<file path="src/rtl/msk_loop_pkg.sv">
// Shared types and saturation helper for the carrier-recovery PI loop filter.
package msk_loop_pkg;

    typedef enum logic {LF_ACQ = 1'b0, LF_TRACK = 1'b1} lf_state_e;

    // Symmetric clamp to +/-(2^(fw-1)-1); callers sign-extend into 64 bits and narrow the result.
    function automatic logic signed [63:0] sat_fw(input logic signed [63:0] x, input int unsigned fw);
        logic signed [63:0] mx;
        mx = (64'sd1 <<< (fw - 1)) - 64'sd1;
        if (x > mx) return mx;
        if (x < -mx) return -mx;
        return x;
    endfunction

endpackage

</file>
<file path="src/rtl/lf_lock_detect.sv">
// Lock detector: |err| threshold compare, consecutive in/out counters, ACQ/TRACK state.
module lf_lock_detect
    import msk_loop_pkg::*;
#(
    parameter int EW         = 24,
    parameter int LOCK_CNT   = 64,
    parameter int UNLOCK_CNT = 16
) (
    input  logic          clk,
    input  logic          rst_n,
    input  logic          i_valid,
    input  logic [EW-1:0] i_err,
    input  logic [EW-2:0] i_thresh,
    input  logic          i_clr,
    output logic          o_locked
);

    localparam int CW = $clog2((LOCK_CNT > UNLOCK_CNT ? LOCK_CNT : UNLOCK_CNT) + 1);

    lf_state_e     r_state;
    logic [CW-1:0] r_in_cnt;
    logic [CW-1:0] r_out_cnt;
    logic          r_locked;
    logic [EW-1:0] w_neg;
    logic [EW-2:0] w_abs;
    logic          w_in;

    assign w_neg = -i_err;

    // The most negative input negates to itself; clamp it to the largest magnitude.
    always_comb begin
        w_abs = i_err[EW-2:0];
        if (i_err[EW-1]) w_abs = w_neg[EW-1] ? '1 : w_neg[EW-2:0];
    end

    assign w_in = (w_abs <= i_thresh);

    always_ff @(posedge clk or negedge rst_n) begin
        if (!rst_n) begin
            r_state   <= LF_ACQ;
            r_in_cnt  <= '0;
            r_out_cnt <= '0;
            r_locked  <= 1'b0;
        end else if (i_clr) begin
            r_state   <= LF_ACQ;
            r_in_cnt  <= '0;
            r_out_cnt <= '0;
            r_locked  <= 1'b0;
        end else if (i_valid) begin
            unique case (r_state)
                LF_ACQ: begin
                    if (!w_in) begin
                        r_in_cnt <= '0;
                    end else if (r_in_cnt + 1'b1 == CW'(LOCK_CNT)) begin
                        r_state   <= LF_TRACK;
                        r_locked  <= 1'b1;
                        r_in_cnt  <= '0;
                        r_out_cnt <= '0;
                    end else begin
                        r_in_cnt <= r_in_cnt + 1'b1;
                    end
                end
                LF_TRACK: begin
                    if (w_in) begin
                        r_out_cnt <= '0;
                    end else if (r_out_cnt + 1'b1 == CW'(UNLOCK_CNT)) begin
                        r_state   <= LF_ACQ;
                        r_locked  <= 1'b0;
                        r_in_cnt  <= '0;
                        r_out_cnt <= '0;
                    end else begin
                        r_out_cnt <= r_out_cnt + 1'b1;
                    end
                end
            endcase
        end
    end

    assign o_locked = r_locked;

endmodule

</file>
<file path="src/rtl/pi_loop_filter.sv">
// Carrier-recovery PI loop filter with ACQ/TRACK gain switching.
// Optional debug ports (integ_dbg, sat_cnt) are enabled by defining LF_DBG_EN.
module pi_loop_filter
    import msk_loop_pkg::*;
#(
    parameter int EW         = 24,
    parameter int FW         = 32,
    parameter int LOCK_CNT   = 64,
    parameter int UNLOCK_CNT = 16
) (
    input  logic          clk,
    input  logic          rst_n,
    input  logic          err_valid,
    input  logic [EW-1:0] phase_err,
    input  logic [4:0]    kp_acq_sh,
    input  logic [4:0]    ki_acq_sh,
    input  logic [4:0]    kp_trk_sh,
    input  logic [4:0]    ki_trk_sh,
    input  logic [EW-2:0] lock_thresh,
    input  logic          integ_clr,
    input  logic          integ_frz,
    output logic          freq_valid,
    output logic [FW-1:0] freq_word,
    output logic          locked
`ifdef LF_DBG_EN
    ,
    output logic [FW-1:0] integ_dbg,
    output logic [15:0]   sat_cnt
`endif
);

    logic signed [FW-1:0] w_e_ext;
    logic signed [FW-1:0] w_p;
    logic signed [FW-1:0] w_inc;
    logic [4:0]           w_kp_sh;
    logic [4:0]           w_ki_sh;
    logic                 w_locked;
    logic signed [FW:0]   w_isum;
    logic signed [FW:0]   w_fsum;
    logic signed [FW-1:0] w_integ_n;
    logic signed [FW-1:0] w_base;
    logic signed [FW-1:0] w_freq_n;

    logic                 r_s1_vld;
    logic signed [FW-1:0] r_p;
    logic signed [FW-1:0] r_inc;
    logic signed [FW-1:0] r_integ;
    logic signed [FW-1:0] r_freq;
    logic                 r_fv;

    function automatic logic signed [FW-1:0] ashr(input logic signed [FW-1:0] x, input logic [4:0] sh);
        if (int'(sh) >= FW) return {FW{x[FW-1]}};
        return x >>> sh;
    endfunction

    assign w_e_ext = FW'($signed(phase_err)) <<< (FW - EW);

    // Gains follow the state before this sample's own lock-detector update.
    assign w_kp_sh = w_locked ? kp_trk_sh : kp_acq_sh;
    assign w_ki_sh = w_locked ? ki_trk_sh : ki_acq_sh;
    assign w_p     = ashr(w_e_ext, w_kp_sh);
    assign w_inc   = ashr(w_e_ext, w_ki_sh);

    lf_lock_detect #(
        .EW         (EW),
        .LOCK_CNT   (LOCK_CNT),
        .UNLOCK_CNT (UNLOCK_CNT)
    ) u_lock (
        .clk      (clk),
        .rst_n    (rst_n),
        .i_valid  (err_valid),
        .i_err    (phase_err),
        .i_thresh (lock_thresh),
        .i_clr    (integ_clr),
        .o_locked (w_locked)
    );

    always_comb begin
        w_isum    = (FW+1)'(r_integ) + (FW+1)'(r_inc);
        w_integ_n = FW'(sat_fw(64'(w_isum), FW));
        if (integ_clr)      w_base = '0;
        else if (integ_frz) w_base = r_integ;
        else                w_base = w_integ_n;
        w_fsum   = (FW+1)'(w_base) + (FW+1)'(r_p);
        w_freq_n = FW'(sat_fw(64'(w_fsum), FW));
    end

    always_ff @(posedge clk or negedge rst_n) begin
        if (!rst_n) begin
            r_s1_vld <= 1'b0;
            r_p      <= '0;
            r_inc    <= '0;
        end else begin
            r_s1_vld <= err_valid;
            if (err_valid) begin
                r_p   <= w_p;
                r_inc <= w_inc;
            end
        end
    end

    always_ff @(posedge clk or negedge rst_n) begin
        if (!rst_n) begin
            r_integ <= '0;
            r_freq  <= '0;
            r_fv    <= 1'b0;
        end else begin
            r_fv <= r_s1_vld;
            if (r_s1_vld) r_freq <= w_freq_n;
            if (integ_clr)                   r_integ <= '0;
            else if (r_s1_vld && !integ_frz) r_integ <= w_integ_n;
        end
    end

    assign freq_valid = r_fv;
    assign freq_word  = r_freq;
    assign locked     = w_locked;

`ifdef LF_DBG_EN
    logic [15:0] r_sat_cnt;
    logic        w_isat;

    assign w_isat = (64'(w_isum) != 64'(w_integ_n));

    always_ff @(posedge clk or negedge rst_n) begin
        if (!rst_n) begin
            r_sat_cnt <= '0;
        end else if (integ_clr) begin
            r_sat_cnt <= '0;
        end else if (r_s1_vld && !integ_frz && w_isat && r_sat_cnt != 16'hFFFF) begin
            r_sat_cnt <= r_sat_cnt + 1'b1;
        end
    end

    assign integ_dbg = r_integ;
    assign sat_cnt   = r_sat_cnt;
`endif

endmodule

</file>
<file path="config.mk">
export PLATFORM = ihp-sg13g2
export DESIGN_NAME = pi_loop_filter
export DESIGN_NICKNAME = d
export VERILOG_FILES = /design/src/rtl/msk_loop_pkg.sv /design/src/rtl/lf_lock_detect.sv /design/src/rtl/pi_loop_filter.sv
export SDC_FILE = /design/constraint.sdc
export NUM_CORES = 1
export LEC_CHECK = 0
export BUFFER_PORTS_ARGS = -buffer_cell sg13g2_buf_1
export CORE_MARGIN = 20
export CORE_UTILIZATION = 58
export CTS_CLUSTER_SIZE = 8
export DETAILED_ROUTE_END_ITERATION = 8
export PLACE_DENSITY = 0.86
export REMOVE_ABC_BUFFERS = 1
export SKIP_CTS_REPAIR_TIMING = 1
export SLEW_MARGIN = 10
export SYNTH_ARGS = -nofsm -noshare
export SYNTH_HDL_FRONTEND = slang
export SYNTH_SLANG_ARGS = --single-unit
export TNS_END_PERCENT = 20
</file>
<file path="constraint.sdc">
create_clock -name clk -period 3.6 [get_ports clk]
set_clock_uncertainty 0.1 [all_clocks]
set_input_delay 0.18 -clock clk [delete_from_list [all_inputs] [get_ports clk]]
set_output_delay 0.18 -clock clk [all_outputs]
set_load 0.01 [all_outputs]
</file>
======== After elaboration in Yosys (flattened, before gate mapping) ========
Index checks and enable logic that the tools add are counted.
word-level totals
  memories kept ........................... 0
  logic and storage cells ................. 86
  bits of input ports ..................... 72
  register bits ........................... 146
  output and inout port bits .............. 34
  RAM bits ................................ 0
  latch bits .............................. 0
  memory bits (read-only) ................. 0
cells by class
  reductions and logical operators ........ 7
  bitwise operators ....................... 1
  equal/unequal tests ..................... 6
  mux-type cells .......................... 50
  add/subtract/negate cells ............... 5
  div/mod/pow operators ................... 0
  shifts and indexed selects .............. 2
  order comparisons ....................... 5
  multipliers ............................. 0
operators by type and width
  operator                                                         number
  two-way mux 32 bit                                               12
  two-way mux 7 bit                                                12
  adder 32 x 32 -> 33 bit                                          2
  greater-than comparator 33 x 32 -> 1 bit, second input constant  2
  less-than comparator 33 x 32 -> 1 bit, second input constant     2
  >>> shifter 32 x 5 -> 32 bit                                     2
  two-way mux 23 bit                                               2
  one-hot mux 7 bit (2 select lines)                               2
  negator 24 bit                                                   1
  less-or-equal comparator 23 bit                                  1
  two-way mux 1 bit                                                18
  adder 7 x 1 -> 7 bit, second input constant                      2
  two-way mux 5 bit                                                2
  equality test 7 x 5 -> 1 bit, second input constant              1
  equality test 7 bit, second input constant                       1
  != test 3 x 2 -> 1 bit, second input constant                    2
  != test 3 bit, second input constant                             2
  AND reduction 3 bit                                              2
  AND reduction 5 bit                                              1
  one-hot mux 1 bit (2 select lines)                               2
  nonzero test 2 bit                                               2
  logical AND 1 bit                                                1
  logical NOT 1 bit                                                1
  NOT 1 bit                                                        1

======== Depth between registers and ports, before layout ========
Gate-level depths: netlist of the first run.
  depth after elaboration ................. 14
  depth in mapped cells ................... 35
  gate-level depth less buffers ........... 23

======== Cells and area by module ========
A second synthesis of the first run with hierarchy kept.
second synthesis, totals
  cells, all modules ...................... 2518
  area, all modules ....................... 32154.8 um^2
by module, submodules not included
  module          area each (um^2)  instances  cells an instance  seq. area each (um^2)
  pi_loop_filter  26606.6           1          2033               6319.6
  lf_lock_detect  5548.2            1          485                783.8

======== Least setup slack after synthesis of the first run ========
No wires, ideal clock.
  kind .................................... flip-flop to flip-flop
  start ................................... register r_inc[8]
  end ..................................... register r_freq[10], in the netlist freq_word[10]
  stages on the path, launching flop included .. 36
  buffers on the path ..................... 12
  clock period less this slack ............ 3.987 ns
  path slack .............................. -0.387 ns
  data required time ...................... 3.362 ns
  arrival time ............................ 3.749 ns
  setup time .............................. 0.138 ns
  cell sequence ........................... dfrbpq_1 buf_8 or2_1 buf_8 a221oi_1 o21ai_1 buf_2 nand4_1 buf_4 and2_1 buf_2 or4_1 a221oi_1 buf_2 and3_2 nand4_1 buf_4 or2_1 buf_4 a221oi_1 and4_1 o21ai_1 a22oi_1 buf_8 a21o_1 buf_8 or2_1 a22oi_1 o21ai_1 xnor2_1 nand2_1 or4_1 a21oi_2 buf_8 buf_16 a221oi_1
on the way
  word-level cells in the longest chain between the ends .. 14
  elaborated cells on any way between the ends .. 20
  classes of those cells .................. 2 x add/sub; 4 x order compare; 14 x mux
ends and longest elaborated chain
  what                                   line                   text
  start, declared                        pi_loop_filter.sv:46   logic signed [FW-1:0] r_inc;
  start signal, assigned                 pi_loop_filter.sv:97   r_inc <= w_inc;
  adder 32 x 32 -> 33 bit (*)            pi_loop_filter.sv:79   w_isum = (FW+1)'(r_integ) + (FW+1)'(r_inc);
  less-than comparator 33 x 32 -> 1 bit  msk_loop_pkg.sv:11     if (x < -mx) return -mx;
  two-way mux 1 bit (2 in a row)         msk_loop_pkg.sv:11
  two-way mux 32 bit                     msk_loop_pkg.sv:12     return x;
  two-way mux 32 bit (*)                 msk_loop_pkg.sv:11
  two-way mux 32 bit (*)                 pi_loop_filter.sv:82   else if (integ_frz) w_base = r_integ;
  two-way mux 32 bit (*)                 pi_loop_filter.sv:81   if (integ_clr) w_base = '0;
  adder 32 x 32 -> 33 bit (*)            pi_loop_filter.sv:84   w_fsum = (FW+1)'(w_base) + (FW+1)'(r_p);
  less-than comparator 33 x 32 -> 1 bit  msk_loop_pkg.sv:11
  two-way mux 1 bit (2 in a row)         msk_loop_pkg.sv:11
  two-way mux 32 bit                     msk_loop_pkg.sv:12
  two-way mux 32 bit (*)                 msk_loop_pkg.sv:11
  end signal, assigned                   pi_loop_filter.sv:109  if (r_s1_vld) r_freq <= w_freq_n;
  end, declared                          pi_loop_filter.sv:48   logic signed [FW-1:0] r_freq;
Mark *: on every way between the ends. The rest lies on a longest branch, timed or not. The select of a mux whose other input is x is not followed.
A chain may end at the register's enable or synchronous reset.

======== Worst setup path in the final report of the first run ========
  start ................................... register r_inc[0]
  end ..................................... register r_freq[19], in the netlist freq_word[19]
The elaborated chain is that of the path after synthesis.

==> impl_metrics.sql, run 1 <==
INSERT INTO impl_metrics (metric_group, metric, value, unit) VALUES
('timing', 'min_period_over_period', '122.3', '%'),
('logic_synthesis', 'yosysTopAreaCell', 'dfrbpq_1', ''),
('power_and_ir_drop', 'vdd_drop_max', '0.008628', 'V'),
('setup_path', 'critPathLaunchType', 'flop', ''),
('cells_and_area', 'synthToLayoutAreaGrowth', '18.19', '%'),
('timing', 'max_clock_freq', '227.1', 'MHz'),
('logic_synthesis', 'synth_top_area_share', '22.52', '%'),
('routing', 'wl', '88810', 'µm'),
('min_path', 'min_path_type', 'in2async', ''),
('global_routing', 'grt_util_all_layers', '15.00', '%'),
('logic_synthesis', 'synthFlopType', 'dfrbpq_1', ''),
('cells_and_area', 'drive_above_1_share', '6.602', '%'),
('die', 'num_tap_cells', '0', ''),
('setup_path', 'timing.critical_path.max_delay_family', 'compound AO/OA/AOI/OAI gates', ''),
('die', 'floorplan.die.width', '273.2', 'µm'),
('die', 'rows', '60', ''),
('die', 'core_region_area', '52800', 'µm²'),
('timing', 'finalHoldViolations', '0', ''),
('run', 'maxCapViolations', '0', ''),
('clock_tree', 'cts_buffers', '49', ''),
('cells_and_area', 'fillerInstances', '2410', ''),
('timing', 'summed_negative_setup_slack_over_all_endpoints', '-24.15', 'ns'),
('clock_tree', 'clk_root_buffer_cell', 'buf_8', ''),
('die', 'die-height', '273.2', 'µm'),
('global_routing', 'via_count_of_the_first_global_routing_pass', '19870', ''),
('place', 'finalWeightedCongestion', '0.5898', ''),
('clock_tree', 'clk_latency', '0.39', 'ns'),
('setup_path', 'worst-path-buf-inv', '8', ''),
('global_routing', 'grt_busiest_layer', 'Metal2', ''),
('routing', 'drt-vias-per-instance', '6.935', ''),
('timing', 'final_setup_vio_count', '32', ''),
('cells_and_area', 'final_net_count', '3255', ''),
('timing', 'timing.final.crit_period', '4.403', 'ns'),
('timing', 'post-route-worst-setup-slack', '-0.8027', 'ns'),
('timing', 'worst_slew_pin_slew', '0.4374', 'ns'),
('routing', 'iteration_0_drc_markers', '2253', ''),
('logic_synthesis', 'synth_cells', '2506', ''),
('setup_path', 'required', '3.72', 'ns'),
('routing', 'wl_metal3', '36880', 'µm'),
('timing', 'drv_fanout', '1', ''),
('clock_tree', 'total_number_of_h_tree_levels', '5', ''),
('logic_synthesis', 'synth_sequential_area_ratio', '22.52', '%'),
('power_and_ir_drop', 'leakagePower', '1240', 'nW'),
('setup_path', 'timing.setup.critical_path_class', 'reg2reg', ''),
('setup_path', 'worst_setup_ep_type', 'flop', ''),
('global_routing', 'global_routing_metal3_resource_utilization', '22.40', '%'),
('setup_path', 'cp_slowest_stage_delay', '0.31', 'ns'),
('global_routing', 'grtUsagemetal2', '36.71', '%'),
('clock_tree', 'max-clock-path-buffers', '3', ''),
('run_status', 'violations', 'max-fanout violations, negative setup slack', ''),
('logic_synthesis', 'ys_top_cells_by_area', 'dfrbpq_1 (23%), mux2_1 (11%), a21oi_1 (6.7%)', ''),
('logic_synthesis', 'synth.lib_cells_used.distinct', '40', ''),
('setup_path', 'critPathSlowestCell', 'or4_1', ''),
('global_routing', 'grt_first_pass_wirelength', '133200', 'µm'),
('power_and_ir_drop', 'power.density', '205.1', 'nW/µm²'),
('global_routing', 'grt_use_metal4', '2.575', '%'),
('clock_tree', 'path_clk_slew', '0.03', 'ns'),
('run_status', 'run_status', 'complete, but fails checks', ''),
('routing', 'remaining_routing_drc_violations', '0', ''),
('setup_path', 'arrival', '4.52', 'ns'),
('global_routing', 'global_route.overflow_total', '0', ''),
('setup_path', 'crit_path_max_fanout', '8', ''),
('timing', 'unrepaired_setup_endpoints_after_global_routing', 'yes', ''),
('logic_synthesis', 'netlist_area', '31540', 'µm²'),
('global_routing', 'grt_max_degree', '17', ''),
('logic_synthesis', 'ys_ff_latch', '145', ''),
('routing', 'antenna_nets_post_route', '0', ''),
('die', 'io-pin-count', '106', ''),
('die', 'die_area', '74630', 'µm²'),
('cells_and_area', 'antenna_cells_inserted', '0', ''),
('routing', 'drtPass1Iterations', '5', '');
==> registers in the layout (all words and copies together) (netlist names) <==
| name | count |
|---|---|
| r_s1_vld | 1 |
| freq_word | 32 |
| u_lock.r_out_cnt | 7 |
| freq_valid | 1 |
| r_p | 32 |
| u_lock.o_locked | 1 |
| r_inc | 31 |
| u_lock.r_state | 1 |
| u_lock.r_in_cnt | 7 |
| r_integ | 32 |
==> through the flow <==
step	power [mW]	cell area, µm²	util (%)	setup WS, ns	std cells
after floorplan	4.170	28210	-	-1.262	2179
after CTS	7.445	36660	69.43	-0.7494	3155
after detailed placement	5.438	35070	66.42	-0.7246	3091
final	7.645	37270	70.59	-0.8027	3196
after global placement	5.317	35060	66.41	-0.5159	3090
after global routing	7.954	37270	70.59	-0.9495	3196
==> Yosys cell counts (42+ instances only) <==
master	number
xnor2_1	80
xor2_1	57
inv_1	133
a22oi_1	61
nor3_1	59
or2_1	42
a21o_1	52
dfrbpq_1	145
a21oi_1	233
a221oi_1	79
nand3_1	73
nor2_1	212
and2_1	72
o21ai_1	230
buf_2	57
buf_1	200
nand2_1	213
mux2_1	185
==> final timing paths <==
check	slack [ns]	endpoint	cells after the start	startpoint
max	-0.80	freq_word[19]	30	r_inc[0]
max reg2reg	-0.80	freq_word[19]	30	r_inc[0]
min	0.05	r_inc[6]	1	rst_n
max in group asynchronous	2.20	r_p[15]	6	rst_n
min reg2reg	0.18	u_lock.r_in_cnt[6]	2	u_lock.r_in_cnt[6]
min in group clk	0.08	r_inc[11]	3	err_valid
==> area by class of cell <==
cell class,count,area [µm²],area share (%)
multi-input cells,1900,20500,55.01
repair buffers,953,7321,19.64
flip-flops and latches,145,7132,19.14
clock buffers,49,1504,4.035
inverters,134,731.2,1.962
clock inverters,15,81.65,0.2191
==> worst reg2reg max path: cells and delay by family, from the launching register on <==
family | cells | stage delay (ns)
compound gates | 14 | 1.75
simple gates | 7 | 1.17
buf+inv | 8 | 0.87
flops | 1 | 0.19
xor+xnor | 1 | 0.13
==> cell families after synthesis <==
group	Yosys count	synth area share (%)
DFF	145	22.52
xor gates and xnor gates	137	6.306
buffers and inverters	461	12.87
muxes	187	10.89
and+or+nand+nor	907	25.62
AOI/OAI and AO/OA	669	21.79
==> routing by layer <==
| layer | vias up | share of wire, % |
|---|---|---|
| Metal4 | 67 | 15 |
| Metal1 | 10120 | - |
| Metal5 | - | 0.57 |
| Metal2 | 10060 | 43 |
| Metal3 | 1919 | 42 |
==> cell usage in the layout, fill, tap and decap left out, types with 10 or more instances in the layout <==
| cell | instances |
|---|---|
| a21o_1 | 51 |
| nor4_1 | 15 |
| nor4_2 | 11 |
| and2_1 | 70 |
| nor2_2 | 12 |
| or4_1 | 13 |
| nand3b_1 | 10 |
| buf_2 | 49 |
| and4_1 | 16 |
| xor2_1 | 57 |
| a22oi_1 | 61 |
| nand2_1 | 213 |
| o21ai_1 | 230 |
| a21oi_2 | 21 |
| dfrbpq_2 | 16 |
| nor3_1 | 54 |
| buf_8 | 47 |
| a21oi_1 | 225 |
| nand2b_1 | 34 |
| dfrbpq_1 | 129 |
| xnor2_1 | 80 |
| and3_1 | 25 |
| inv_1 | 148 |
| nand3_1 | 73 |
| mux2_1 | 185 |
| nand4_1 | 40 |
| buf_4 | 12 |
| buf_1 | 878 |
| nor2_1 | 210 |
| or3_1 | 12 |
| buf_16 | 16 |
| a221oi_1 | 79 |
| nor2b_1 | 33 |
| or2_1 | 42 |
==> power breakdown <==
part / internal (mW) / switching [mW]
logic: 1.26 / 1.71
registers: 2.51 / 0.176
clock network: 1.33 / 0.659
Note: power is estimated with default switching activity, not from simulation.
==> run 2, diff against run 1 <==
Settings changed: ABC_AREA set to 1, CORE_UTILIZATION 58 to 57.
==> run 2 against run 1 <==
Against the previous run: the run still ends with max-fanout violations, negative setup slack unresolved; sequential share of layout area increased by 4.2 points; global-route usage decreased by 1.8 points; routed wire length decreased by 26%; worst setup slack got worse by 1.4 ns; fmax decreased by 25%; clock-buffer cell count unchanged; first-iteration DRC count decreased by 13%; area after synthesis decreased by 22%; core utilization increased by 1.7 points; critical path type unchanged; largest cell class unchanged; largest power group unchanged.
==> impl_metrics.sql, run 2 <==
INSERT INTO impl_metrics (metric_group, metric, value, unit) VALUES
('logic_synthesis', 'ys_ff_latch', '145', ''),
('power_and_ir_drop', 'share_comb_of_total_power', '42.0', '%'),
('logic_synthesis', 'synthFlopType', 'dfrbpq_1', ''),
('cells_and_area', 'most_common_cell_after_layout_fill_and_taps_aside', 'buf_1', ''),
('routing', 'drtPass1Iterations', '5', ''),
('power_and_ir_drop', 'power.clock.fraction', '23.8', '%'),
('logic_synthesis', 'synth.yosys.warnings', '1', ''),
('place', 'post-place-ws', '-1.609', 'ns'),
('place', 'io_buffer_count', '105', ''),
('logic_synthesis', 'yosys-mux-area-fraction', '1.775', '%'),
('timing', 'finalHoldViolations', '0', ''),
('clock_tree', 'clk_latency', '0.38', 'ns'),
('logic_synthesis', 'synth.lib_cells_used.distinct', '33', ''),
('cells_and_area', 'final_net_count', '2899', ''),
('timing', 'min_period_over_period', '162.1', '%'),
('logic_synthesis', 'ys_top_cells_by_area', 'dfrbpq_1 (29%), nand2_1 (13%), o21ai_1 (8.9%)', ''),
('clock_tree', 'cts_buffers', '49', ''),
('timing', 'drv_slew', '0', ''),
('setup_path', 'critPathLaunchType', 'flop', ''),
('power_and_ir_drop', 'net-switching-power', '2.844', 'mW'),
('global_routing', 'grt_util_all_layers', '13.22', '%'),
('timing', 'max_clock_freq', '171.4', 'MHz'),
('power_and_ir_drop', 'power_report.internal_total', '5.380', 'mW'),
('timing', 'post-route-worst-setup-slack', '-2.235', 'ns'),
('clock_tree', 'total_number_of_h_tree_levels', '5', ''),
('clock_tree', 'max-clock-path-buffers', '3', ''),
('die', 'num_tap_cells', '0', ''),
('run_status', 'run_status', 'complete, but fails checks', ''),
('setup_path', 'worst_setup_ep_type', 'flop', ''),
('place', 'detailedPlacementHpwl', '49740', 'µm'),
('clock_tree', 'clk_root_buffer_cell', 'buf_8', ''),
('setup_path', 'arrival', '5.99', 'ns'),
('logic_synthesis', 'yosysTopAreaCell', 'dfrbpq_1', ''),
('logic_synthesis', 'synth_cells', '2202', ''),
('die', 'initial_core_util', '58.09', '%'),
('clock_tree', 'cts_sinks', '145', ''),
('place', 'place.detailed.instances', '2738', ''),
('die', 'io-pin-count', '106', ''),
('setup_path', 'cp_slowest_stage_delay', '0.19', 'ns'),
('die', 'die_area', '61230', 'µm²'),
('setup_path', 'critical-path-top-cell-by-count', 'buf_1', ''),
('setup_path', 'crit_path_max_fanout', '8', ''),
('routing', 'remaining_routing_drc_violations', '0', ''),
('setup_path', 'critPathSlowestCell', 'dfrbpq_2', ''),
('power_and_ir_drop', 'p_sw_share', '34.58', '%'),
('power_and_ir_drop', 'power.sequential.fraction', '34.2', '%'),
('logic_synthesis', 'main_combinational_cell_family_by_area_after_synthesis', 'simple AND/OR/NAND/NOR gates', ''),
('global_routing', 'grt_max_degree', '17', ''),
('place', 'place_area', '28410', 'µm²'),
('routing', 'vias', '17510', ''),
('cells_and_area', 'drive_above_1_share', '9.507', '%'),
('cells_and_area', 'stdcell_count', '2840', ''),
('clock_tree', 'path_clk_slew', '0.03', 'ns'),
('die', 'rows', '54', ''),
('routing', 'drt-metal2-wl', '31380', 'µm'),
('run_status', 'violations', 'max-fanout violations, negative setup slack', ''),
('cells_and_area', 'finish.utilization', '72.28', '%'),
('routing', 'drt-vias-per-instance', '6.165', ''),
('routing', 'antenna_nets_post_route', '0', ''),
('logic_synthesis', 'avgSynthCellArea', '11.14', 'µm²'),
('global_routing', 'via_count_of_the_first_global_routing_pass', '15480', ''),
('logic_synthesis', 'synth_top_area_share', '28.96', '%'),
('routing', 'wire_length_per_cell', '23.24', 'µm'),
('cells_and_area', 'antenna_cells_inserted', '0', ''),
('power_and_ir_drop', 'vdd_drop_max', '0.01230', 'V'),
('power_and_ir_drop', 'power.density', '269.5', 'nW/µm²'),
('die', 'die-height', '247.5', 'µm'),
('logic_synthesis', 'post_synth_and_or_nand_nor_area_fraction', '36.91', '%'),
('clock_tree', 'tritoncts', 'done', ''),
('routing', 'iteration_0_drc_markers', '1954', ''),
('die', 'core_region_area', '42230', 'µm²'),
('setup_path', 'required', '3.75', 'ns'),
('global_routing', 'global_route.overflow_total', '0', ''),
('logic_synthesis', 'yosys.area_share.xor_xnor', '3.846', '%'),
('timing', 'timing.final.crit_period', '5.835', 'ns'),
('cells_and_area', 'final_area', '30520', 'µm²'),
('setup_path', 'timing.setup.critical_path_class', 'reg2reg', ''),
('min_path', 'min_path_type', 'in2reg', ''),
('power_and_ir_drop', 'power.total', '8.226', 'mW'),
('global_routing', 'antenna_found_initial', '0', ''),
('die', 'floorplan.die.width', '247.5', 'µm'),
('logic_synthesis', 'synthTopCellsByCount', 'nand2_1 (438), inv_1 (281), nor2_1 (253)', ''),
('timing', 'drv_fanout', '1', ''),
('place', 'finalWeightedCongestion', '0.5511', ''),
('timing', 'worst_slew_pin_slew', '0.3568', 'ns'),
('global_routing', 'grt_first_pass_wirelength', '97760', 'µm'),
('logic_synthesis', 'synth_most_common_cell', 'nand2_1', ''),
('logic_synthesis', 'synth_sequential_area_ratio', '28.96', '%'),
('power_and_ir_drop', 'leakagePower', '944.8', 'nW'),
('cells_and_area', 'layout.cells.most_common_list', 'buf_1 (663), nand2_1 (427), inv_1 (295)', ''),
('routing', 'wl', '66000', 'µm'),
('logic_synthesis', 'netlist_area', '24530', 'µm²'),
('logic_synthesis', 'complex_gate_fraction_of_the_synthesized_area', '18.27', '%'),
('routing', 'metal4WireLength', '9530', 'µm'),
('timing', 'unrepaired_setup_endpoints_after_global_routing', 'yes', ''),
('timing', 'timing.slew.headroom', '85.77', '%'),
('cells_and_area', 'synthToLayoutAreaGrowth', '24.43', '%'),
('routing', 'wl_metal3', '24760', 'µm'),
('run', 'maxCapViolations', '0', ''),
('timing', 'final_setup_vio_count', '53', '');
-- run 2: kinds of logic after synthesis --
kind of cell,Yosys count
mux,24
compound gates,463
simple gates,1103
buf+inv,402
flops,145
xor+xnor,65
-- run 2: worst paths after layout --
path | startpoint | depth (start not counted) | slack (ns) | end
max | r_integ[0] | 67 | -2.23 | freq_word[22]
min | err_valid | 2 | 0.03 | r_inc[6]
max reg2reg | r_integ[0] | 67 | -2.23 | freq_word[22]
min reg2reg | u_lock.r_in_cnt[6] | 2 | 0.19 | u_lock.r_in_cnt[6]
max in group asynchronous | rst_n | 5 | 2.39 | r_inc[20]
min in group asynchronous | rst_n | 1 | 0.05 | r_p[0]
-- run 2: routing by layer --
metal	vias to the layer above	global-route usage, %	part of all wire, %
Metal5	-	0	0.50
Metal4	48	1.381	14
Metal3	1358	18.12	38
Metal2	7708	35.46	48
Metal1	8394	-	-
-- run 2: power by group through the flow --
| stage | Combinational [mW] | Clock, mW | Sequential (mW) |
|---|---|---|---|
| 2_1_floorplan | 1.87 | 0 | 2.82 |
| 6_report | 3.46 | 1.96 | 2.81 |
| 3_5_place_dp | 3.11 | 0 | 2.82 |
| 5_1_grt | 3.77 | 2.03 | 2.84 |
| 4_1_cts | 3.17 | 1.95 | 2.81 |
| 3_3_place_gp | 2.98 | 0 | 2.80 |
-- run 2: cell type report --
| class | instances | area [µm²] |
|---|---|---|
| sequential | 145 | 7109 |
| multi-input combinational | 1655 | 15090 |
| clock inverter | 15 | 81.65 |
| clock buffer | 49 | 1504 |
| timing repair buffer | 691 | 5169 |
| fill | 1961 | 11700 |
| inverter | 285 | 1568 |
-- run 2: critical path, delay by kind of cell, from the launching register on --
family,cells,cell delay (ns)
xor+xnor,1,0.13
simple gates,31,2.37
flops,1,0.19
compound gates,3,0.36
buf+inv,32,2.54
-- run 2: stage by stage --
stage                     setup TNS [ns]  hold slack, ns
after floorplan                   -44.56          0.1122
after global placement            -46.32          0.1719
after detailed placement          -59.60          0.1896
after CTS                         -56.59         0.01749
after global routing              -94.64         0.02158
final                             -72.44         0.02789
==> run 3, diff against run 2 <==
Settings changed: REMOVE_ABC_BUFFERS 1 to unset.
==> run 3 against run 2 <==
Against the previous run: the run still ends with max-fanout violations, negative setup slack unresolved; fmax increased by 7.7%; largest cell class unchanged; die area stayed put; core utilization rose by 0.099 points; cell count fell by 0.25%; routed wire length fell by 4.1%.
==> impl_metrics.sql, run 3 (synthesis results as in run 2) <==
INSERT INTO impl_metrics (metric_group, metric, value, unit) VALUES
('run_status', 'run_status', 'complete, but fails checks', ''),
('run_status', 'violations', 'max-fanout violations, negative setup slack', ''),
('timing', 'finalHoldViolations', '0', ''),
('cells_and_area', 'final_net_count', '2892', ''),
('power_and_ir_drop', 'p_sw_share', '34.05', '%'),
('min_path', 'min_path_type', 'in2reg', ''),
('routing', 'vias', '17190', ''),
('setup_path', 'critPathSlowestCell', 'dfrbpq_2', ''),
('timing', 'timing.final.crit_period', '5.419', 'ns'),
('routing', 'wl', '63300', 'µm'),
('setup_path', 'required', '3.76', 'ns'),
('global_routing', 'grt_util_all_layers', '13.06', '%'),
('setup_path', 'critical-path-top-cell-by-count', 'nand2_2', ''),
('global_routing', 'grt_first_pass_wirelength', '96750', 'µm'),
('cells_and_area', 'antenna_cells_inserted', '0', ''),
('power_and_ir_drop', 'net-switching-power', '2.764', 'mW'),
('die', 'io-pin-count', '106', ''),
('routing', 'iteration_0_drc_markers', '1602', ''),
('setup_path', 'crit_path_max_fanout', '8', ''),
('timing', 'max_clock_freq', '184.5', 'MHz'),
('power_and_ir_drop', 'power.sequential.fraction', '34.6', '%'),
('global_routing', 'global_route.overflow_total', '0', ''),
('cells_and_area', 'most_common_cell_after_layout_fill_and_taps_aside', 'buf_1', ''),
('routing', 'drt-vias-per-instance', '6.068', ''),
('timing', 'post-route-worst-setup-slack', '-1.819', 'ns'),
('setup_path', 'critPathLaunchType', 'flop', ''),
('timing', 'drv_fanout', '1', ''),
('clock_tree', 'total_number_of_h_tree_levels', '5', ''),
('cells_and_area', 'drive_above_1_share', '10.02', '%'),
('timing', 'final_setup_vio_count', '34', ''),
('global_routing', 'via_count_of_the_first_global_routing_pass', '15480', ''),
('timing', 'finalHoldWorstSlack', '0.06032', 'ns'),
('logic_synthesis', 'synth.net_count', '2274', ''),
('run', 'maxCapViolations', '0', ''),
('routing', 'antenna_nets_post_route', '0', ''),
('clock_tree', 'clk_root_buffer_cell', 'buf_8', ''),
('clock_tree', 'tritoncts', 'done', ''),
('timing', 'min_period_over_period', '150.5', '%'),
('setup_path', 'cp_slowest_stage_delay', '0.19', 'ns'),
('place', 'finalWeightedCongestion', '0.5534', ''),
('die', 'floorplan.die.width', '247.5', 'µm'),
('global_routing', 'antenna_found_initial', '0', ''),
('power_and_ir_drop', 'leakagePower', '946.6', 'nW'),
('die', 'core_region_area', '42230', 'µm²'),
('routing', 'wire_length_per_cell', '22.34', 'µm'),
('die', 'die-height', '247.5', 'µm'),
('routing', 'remaining_routing_drc_violations', '0', ''),
('cells_and_area', 'layout.cells.most_common_list', 'buf_1 (652), nand2_1 (420), inv_1 (294)', ''),
('setup_path', 'arrival', '5.57', 'ns'),
('clock_tree', 'max-clock-path-buffers', '3', ''),
('setup_path', 'timing.setup.critical_path_class', 'reg2reg', ''),
('clock_tree', 'path_clk_slew', '0.03', 'ns'),
('die', 'rows', '54', ''),
('timing', 'unrepaired_setup_endpoints_after_global_routing', 'yes', ''),
('clock_tree', 'cts_sinks', '145', ''),
('die', 'initial_core_util', '58.09', '%'),
('timing', 'worst_slew_pin_slew', '0.3125', 'ns'),
('timing', 'summed_negative_setup_slack_over_all_endpoints', '-57.15', 'ns'),
('die', 'num_tap_cells', '0', ''),
('power_and_ir_drop', 'share_comb_of_total_power', '41.4', '%'),
('timing', 'drv_slew', '0', ''),
('cells_and_area', 'synthToLayoutAreaGrowth', '24.60', '%'),
('place', 'detailedPlacementHpwl', '48950', 'µm'),
('place', 'io_buffer_count', '105', ''),
('die', 'die_area', '61230', 'µm²'),
('clock_tree', 'cts_buffers', '49', ''),
('routing', 'drtPass1Iterations', '5', ''),
('power_and_ir_drop', 'vdd_drop_max', '0.01225', 'V'),
('setup_path', 'worst_setup_ep_type', 'flop', ''),
('power_and_ir_drop', 'power.total', '8.117', 'mW'),
('power_and_ir_drop', 'power.density', '265.6', 'nW/µm²'),
('timing', 'timing.slew.headroom', '87.54', '%'),
('power_and_ir_drop', 'power.clock.fraction', '24.0', '%'),
('power_and_ir_drop', 'power_report.internal_total', '5.352', 'mW'),
('clock_tree', 'clk_latency', '0.38', 'ns'),
('global_routing', 'grt_max_degree', '17', '');
run 3: cell types whose count changed in the layout (fill, tap and decap cells not counted), moves of 4 or more:
cell     change
nand2_1      -7
buf_4        +5
nand2_2      +7
buf_1       -11
nor2_2       +5
nor2_1       -5
buf_2        -4
run 3: per-stage QoR:
step                      area (µm²)  cells  utilization, %  worst slack, ns
after floorplan                24540   2202               -          -0.8313
after global placement         28540   2752           67.58           -1.258
after detailed placement       28540   2752           67.58           -1.501
after CTS                      30120   2816           71.33           -1.657
after global routing           30570   2833           72.38           -2.179
final                          30570   2833           72.38           -1.819
run 3: area by class of cell:
type | count | area (µm²)
Multi-Input combinational cell | 1655 | 15110
Fill cell | 1954 | 11660
Clock inverter | 15 | 81.65
Inverter | 285 | 1569
Clock buffer | 49 | 1504
Timing Repair Buffer | 684 | 5189
Sequential cell | 145 | 7111
run 3: power groups by stage:
| stage | Combinational [mW] | Sequential (mW) | Clock [mW] |
|---|---|---|---|
| floorplan | 1.95 | 2.81 | 0 |
| global placement | 3.01 | 2.81 | 0 |
| finish | 3.36 | 2.81 | 1.95 |
| global route | 3.68 | 2.84 | 2.03 |
| detailed placement | 3.13 | 2.82 | 0 |
| CTS | 3.19 | 2.81 | 1.94 |
run 3: routing by layer:
layer	vias to the layer above	global-route usage (%)	routed length [µm]
Metal5	-	0	83
Metal4	15	1.630	7997
Metal3	1188	17.60	24310
Metal2	7619	35.16	30910
Metal1	8370	-	-
run 3: final timing paths:
| kind | from | end | slack, ns | cells past startpoint |
|---|---|---|---|---|
| max | r_inc[0] | freq_word[1] | -1.82 | 59 |
| min | phase_err[23] | r_p[31] | 0.06 | 3 |
| max reg2reg | r_inc[0] | freq_word[1] | -1.82 | 59 |
| min reg2reg | u_lock.r_in_cnt[6] | u_lock.r_in_cnt[6] | 0.18 | 2 |
| max in group asynchronous | rst_n | r_p[18] | 2.34 | 5 |
| min in group asynchronous | rst_n | r_inc[17] | 0.09 | 1 |
run 3: critical path, delay by kind of cell, from the launching register on:
| family | cells | cell delay [ns] |
|---|---|---|
| AO/OA/AOI/OAI | 2 | 0.31 |
| XOR/XNOR | 2 | 0.30 |
| buffers and inverters | 2 | 0.18 |
| flip-flops | 1 | 0.19 |
| AND/OR/NAND/NOR | 53 | 4.22 |
